**src/rtl/serial_sub_pkg.sv**
```systemverilog
// Shared types and helpers for the bit-serial subtractor.
// Latency: n/a (types and constant functions only).
// Backpressure: n/a.
package serial_sub_pkg;

   typedef enum logic [1:0] {
      IDLE = 2'd0,
      RUN  = 2'd1,
      DONE = 2'd2
   } state_t;

   // Counter width needed to count WIDTH compute cycles with headroom.
   function automatic int cnt_width(input int width);
      return $clog2(width) + 1;
   endfunction

endpackage

```
**src/rtl/serial_subtractor_full_subtractor.sv**
```systemverilog
// Single-bit full subtractor: d = x - y - bi, bo = borrow out.
// Latency: purely combinational.
// Backpressure: none.
module full_subtractor (
   input  logic x,
   input  logic y,
   input  logic bi,
   output logic d,
   output logic bo
);

   // Difference bit and borrow generation for one bit position.
   always_comb begin
      d  = x ^ y ^ bi;
      bo = (~x & y) | (~x & bi) | (y & bi);
   end

endmodule

```
**src/rtl/serial_subtractor.sv**
```systemverilog
// Bit-serial a - b - borrow_in, LSB first; optional signed overflow flag (SERIAL_SUB_OVF_EN).
// Latency: result valid WIDTH edges after the accepting edge; one op per WIDTH+2 cycles.
// Backpressure: result and flags held in DONE until out_ready; no new operands accepted meanwhile.
module serial_subtractor
   import serial_sub_pkg::*;
#(
   parameter int WIDTH = 8
) (
   input  logic             clk,
   input  logic             rst_n,
   input  logic             in_valid,
   output logic             in_ready,
   input  logic [WIDTH-1:0] a,
   input  logic [WIDTH-1:0] b,
   input  logic             borrow_in,
   output logic             out_valid,
   input  logic             out_ready,
   output logic [WIDTH-1:0] diff,
   output logic             borrow_out
`ifdef SERIAL_SUB_OVF_EN
   ,
   output logic             overflow
`endif
);

   localparam int CNT_W = cnt_width(WIDTH);

   state_t           state;
   logic [WIDTH-1:0] a_sr;
   logic [WIDTH-1:0] b_sr;
   logic             borrow_q;
   logic [CNT_W-1:0] cnt;
   logic             cell_d;
   logic             cell_bo;

   full_subtractor u_cell (
      .x  (a_sr[0]),
      .y  (b_sr[0]),
      .bi (borrow_q),
      .d  (cell_d),
      .bo (cell_bo)
   );

   // Control FSM and serial datapath. diff doubles as the result shift
   // register: it only moves during RUN, so it is stable in DONE and IDLE.
   always_ff @(posedge clk) begin
      if (!rst_n) begin
         state      <= IDLE;
         in_ready   <= 1'b1;
         out_valid  <= 1'b0;
         a_sr       <= '0;
         b_sr       <= '0;
         diff       <= '0;
         borrow_q   <= 1'b0;
         borrow_out <= 1'b0;
         cnt        <= '0;
`ifdef SERIAL_SUB_OVF_EN
         overflow   <= 1'b0;
`endif
      end else begin
         unique case (state)
            IDLE: begin
               if (in_valid && in_ready) begin
                  a_sr     <= a;
                  b_sr     <= b;
                  borrow_q <= borrow_in;
                  cnt      <= '0;
                  in_ready <= 1'b0;
                  state    <= RUN;
               end
            end
            RUN: begin
               a_sr     <= a_sr >> 1;
               b_sr     <= b_sr >> 1;
               diff     <= {cell_d, diff[WIDTH-1:1]};
               borrow_q <= cell_bo;
               cnt      <= cnt + CNT_W'(1);
               if (cnt == CNT_W'(WIDTH - 1)) begin
                  // Last bit: the cell is looking at the operand MSBs and
                  // producing the result MSB, so the flags come for free.
                  borrow_out <= cell_bo;
`ifdef SERIAL_SUB_OVF_EN
                  overflow   <= (a_sr[0] != b_sr[0]) && (cell_d != a_sr[0]);
`endif
                  out_valid  <= 1'b1;
                  state      <= DONE;
               end
            end
            DONE: begin
               if (out_ready) begin
                  out_valid <= 1'b0;
                  in_ready  <= 1'b1;
                  state     <= IDLE;
               end
            end
            default: begin
               out_valid <= 1'b0;
               in_ready  <= 1'b1;
               state     <= IDLE;
            end
         endcase
      end
   end

endmodule
```
**config.mk**
```make
export PLATFORM = asap7
export DESIGN_NAME = serial_subtractor
export DESIGN_NICKNAME = d
export VERILOG_FILES = /design/src/rtl/serial_sub_pkg.sv /design/src/rtl/serial_subtractor_full_subtractor.sv /design/src/rtl/serial_subtractor.sv
export SDC_FILE = /design/constraint.sdc
export NUM_CORES = 1
export LEC_CHECK = 0
export ABC_AREA = 1
export BUFFER_PORTS_ARGS = -buffer_cell BUFx4_ASAP7_75t_R
export CAP_MARGIN = 40
export CORE_MARGIN = 1
export CORE_UTILIZATION = 52
export CORNER = TC
export DETAILED_ROUTE_END_ITERATION = 10
export GPL_TIMING_DRIVEN = 0
export PLACE_DENSITY_LB_ADDON = 0.25
export SYNTH_ARGS = -nofsm -noshare
export SYNTH_HDL_FRONTEND = slang
export SYNTH_SLANG_ARGS = --single-unit
```
**constraint.sdc**
```tcl
# times in ps, capacitances in fF
create_clock -name clk -period 195 [get_ports clk]
set_input_delay 19.5 -clock clk [delete_from_list [all_inputs] [get_ports clk]]
set_output_delay 19.5 -clock clk [all_outputs]
set_load 2 [all_outputs]
```
==> flow_metrics.env <==
export IMPL_outcome="complete, but fails checks"
export IMPL_violations="setup timing"
export IMPL_timing_critical_path_max_delay_family="flip-flops"
export IMPL_fmax_mhz=4996
export IMPL_seq_power_share_pct=42.9
export IMPL_cts_tree="done"
export IMPL_crit_chain="INVx5 -> NOR2x2 -> INVx5 -> BUFx3 -> OAI21x1 -> NOR2x1 -> NOR2x1"
export IMPL_pwr_share_comb_pct=31.6
export IMPL_min_from="b[7]"
export IMPL_grt_pass1_wl_um=800
export IMPL_grt_pass1_vias=1873
export IMPL_syn_inst=225
export IMPL_cts_buffer_depth=2
export IMPL_totalWireLength_um=461
export IMPL_max_vdd_ir_drop_mv=3.674
export IMPL_cp_required_ps=235
export IMPL_clock_root_buffer="BUFx2"
export IMPL_first_pass_iters=2
export IMPL_nets=298
export IMPL_holdPathEnd="b_sr[7]$_SDFFE_PN0P_"
export IMPL_worst_r2r_endpoint="a_sr[5]$_SDFFE_PN0P_"
export IMPL_die_area_um2=87.89
export IMPL_num_rows=27
export IMPL_drv_cap=0
export IMPL_synth_nets=247
export IMPL_period_needed_ps=200.2
export IMPL_worstMarginPinSlew_ps=91.10
export IMPL_relSlewSlack_pct=71.53
export IMPL_yosysSeqAreaShare_pct=35.05
export IMPL_yosysUniqueCellTypes=18
export IMPL_synth_most_common_cell="OAI21x1"
export IMPL_dp_hpwl_um=336
export IMPL_first_iter_violations=37
export IMPL_clk_pin_slew_ps=34
export IMPL_cp_arrival_ps=241
export IMPL_p_sw_uw=183.2
export IMPL_htree_levels=2
export IMPL_viasPerCell=5.752
export IMPL_skew_ps=4.948
export IMPL_setup_ws_ps=-5.158
export IMPL_grt_ovfl_total=0
export IMPL_holdWs_ps=2.041
export IMPL_grt_max_degree=12
export IMPL_hp_class="in2reg"
export IMPL_drive_above_1_share_pct=36.46
export IMPL_cp_end_kind="register"
export IMPL_grt_use_total_pct=7.122
export IMPL_power_per_cell_area_nw_per_um2=16080
export IMPL_p_total_uw=568.9
export IMPL_cp_start_kind="register"
export IMPL_clkPwrFrac_pct=25.4
export IMPL_cp_slowest_stage_delay_ps=71
export IMPL_fin_crit_sh_pct=102.6
export IMPL_internal_power_uw=385.7
export IMPL_area_growth_syn_to_layout_pct=25.05
export IMPL_diodes=0
export IMPL_netlist_area_leader_share_pct=35.05
export IMPL_core_area_um2=53.54
export IMPL_synthArstFlopShare_pct=0
export IMPL_rsz0062_at_grt="true"
export IMPL_cp_num_buf_inv=3
export IMPL_io_buffers=30
export IMPL_wl_m4_um=29
export IMPL_start_util_pct=52.83
export IMPL_hold_buffers=0
export IMPL_p_leak_uw=0.03119
export IMPL_r2r_start="state[1]$_SDFFE_PN0P_"
export IMPL_finalSetupViolCount=24
export IMPL_synth_top_cells_by_area="DFFHQNx1 (35%), OAI21x1 (20%), NOR2x1 (8.4%)"
export IMPL_synth_top_area_cell="DFFHQNx1"
export IMPL_io_pins=32
export IMPL_final_core_util_pct=66.07
export IMPL_syn_avg_cell_area_um2=0.1257
export IMPL_hold_viol_final=0
export IMPL_ys_seq_elements=34
export IMPL_path_depth=7
export IMPL_wire_per_inst_um=1.393
export IMPL_place_congestion=0.5134
export IMPL_critical_path_class="reg2reg"
export IMPL_postRouteAntennaNets=0
export IMPL_cts_buffers=5
export IMPL_wl_m2_um=193
export IMPL_yosys_top_cells_count="OAI21x1 (49), INVx1 (36), DFFHQNx1 (34)"
export IMPL_cts_sinks=34
export IMPL_wl_m3_um=221
export IMPL_clock_latency_ps=53
export IMPL_via_count=1904
export IMPL_fp_dieW_um=9.375
export IMPL_drv_slew=0
export IMPL_drc=0
export IMPL_synth_flop_cell="DFFHQNx1"
export IMPL_crit_path_max_fanout=5
export IMPL_whs_path_depth=4
export IMPL_r2r_cells=7
export IMPL_syn_area_um2=28.29
export IMPL_slowest_stage="DFFHQNx2"
export IMPL_die_height_um=9.375
export IMPL_reg2reg_setup_slack_ps=-5
export IMPL_ys_warn_count=1
export IMPL_sw_frac_of_total_pct=32.20
[worst reg2reg max path, stage delays in order (launching register included)]
cell and delay, ps:
DFFHQNx2 71, INVx5 14, NOR2x2 20, INVx5 14, BUFx3 25, OAI21x1 15, NOR2x1 16, NOR2x1 12
[state kept, by name, indices dropped and copies added (netlist names)]
signal,count
diff,8
b_sr,8
cnt,4
state,2
borrow_out,1
borrow_q,1
in_ready,1
out_valid,1
a_sr,8
[layout by cell type (no fill, tap or decap)]
| cell type | netlist | routed |
|---|---|---|
| BUFx12f | 2 | 2 |
| OR3x1 | 3 | 3 |
| BUFx3 | 3 | 17 |
| AO21x1 | 5 | 5 |
| OAI21x1 | 49 | 49 |
| NAND2x1 | 16 | 13 |
| INVx3 | 1 | 2 |
| NOR2x1 | 27 | 26 |
| OA21x2 | 18 | 18 |
| DFFHQNx2 | 0 | 1 |
| BUFx2 | 3 | 7 |
| INVx4 | 0 | 1 |
| BUFx4 | 0 | 29 |
| INVx5 | 2 | 2 |
| BUFx4f | 1 | 2 |
| FAx1 | 1 | 1 |
| NOR2x2 | 10 | 11 |
| DFFHQNx1 | 34 | 33 |
| AOI21x1 | 11 | 11 |
| BUFx6f | 3 | 4 |
| NAND2x2 | 0 | 3 |
| INVx1 | 36 | 35 |
| BUFx10 | 0 | 2 |
[how the worst max path moves through the flow]
stage	end	startpoint	slack (ps)
2_1_floorplan	b_sr[2]$_SDFFE_PN0P_	state[1]$_SDFFE_PN0P_	-19
4_1_cts	a_sr[4]$_SDFFE_PN0P_	state[1]$_SDFFE_PN0P_	-6
3_3_place_gp	b_sr[6]$_SDFFE_PN0P_	state[1]$_SDFFE_PN0P_	-34
3_5_place_dp	b_sr[6]$_SDFFE_PN0P_	state[1]$_SDFFE_PN0P_	-33
6_report	a_sr[5]$_SDFFE_PN0P_	state[1]$_SDFFE_PN0P_	-5
5_1_grt	b_sr[6]$_SDFFE_PN0P_	state[1]$_SDFFE_PN0P_	-11
[per-stage QoR]
stage	area (um2)	instances	worst slack [ps]	TNS (ps)
6_report	35.37	331	-5.158	-62.84
5_1_grt	35.37	331	-11.49	-218.7
4_1_cts	35.12	330	-5.907	-69.57
3_5_place_dp	33.02	309	-33.47	-655.0
3_3_place_gp	33.02	309	-33.51	-644.0
2_1_floorplan	28.39	225	-19.11	-299.1
[layer usage]
layer | GRT usage [%] | vias up | share of wire [%]
M1 | - | 809 | -
M2 | 16.48 | 1013 | 42
M3 | 12.80 | 58 | 48
M4 | 3.143 | 24 | 6.3
M5 | 2.501 | 0 | 3.7
M6 | 0 | 0 | 0
M7 | 0 | - | 0
[cells by family after synthesis]
logic type	synth area share (%)
buffers and inverters	12.06
adders and majority gates	0.7216
DFF	35.05
AOI/OAI and AO/OA	32.78
and+or+nand+nor	19.38
[final cells by class]
cell class                      instances  area [um2]
Fill cell                             299       18.17
Multi-Input combinational cell        140       15.19
Sequential cell                        34       9.929
Timing Repair Buffer                   44       4.330
Inverter                               39       1.895
Buffer                                 12       1.604
Tap cell                               54       1.575
Clock buffer                            7      0.7727
Clock inverter                          1     0.07290
[power by group through the flow]
stage	clock network [uW]	logic [uW]	registers (uW)
2_1_floorplan	0	137	252
3_3_place_gp	0	168	253
3_5_place_dp	0	169	253
4_1_cts	146	180	244
5_1_grt	151	188	245
6_report	145	180	244
[what timing repair did]
| action | 4_1_cts | 5_1_grt |
|---|---|---|
| pin swaps | 19 | 2 |
| hold endpoints to repair | 0 | 0 |
| gates cloned | 2 | 0 |
| setup buffers | 11 | 1 |
| resized for setup | 7 | 4 |
| setup endpoints to repair | 33 | 30 |
Power figures use the tool's default switching activity.
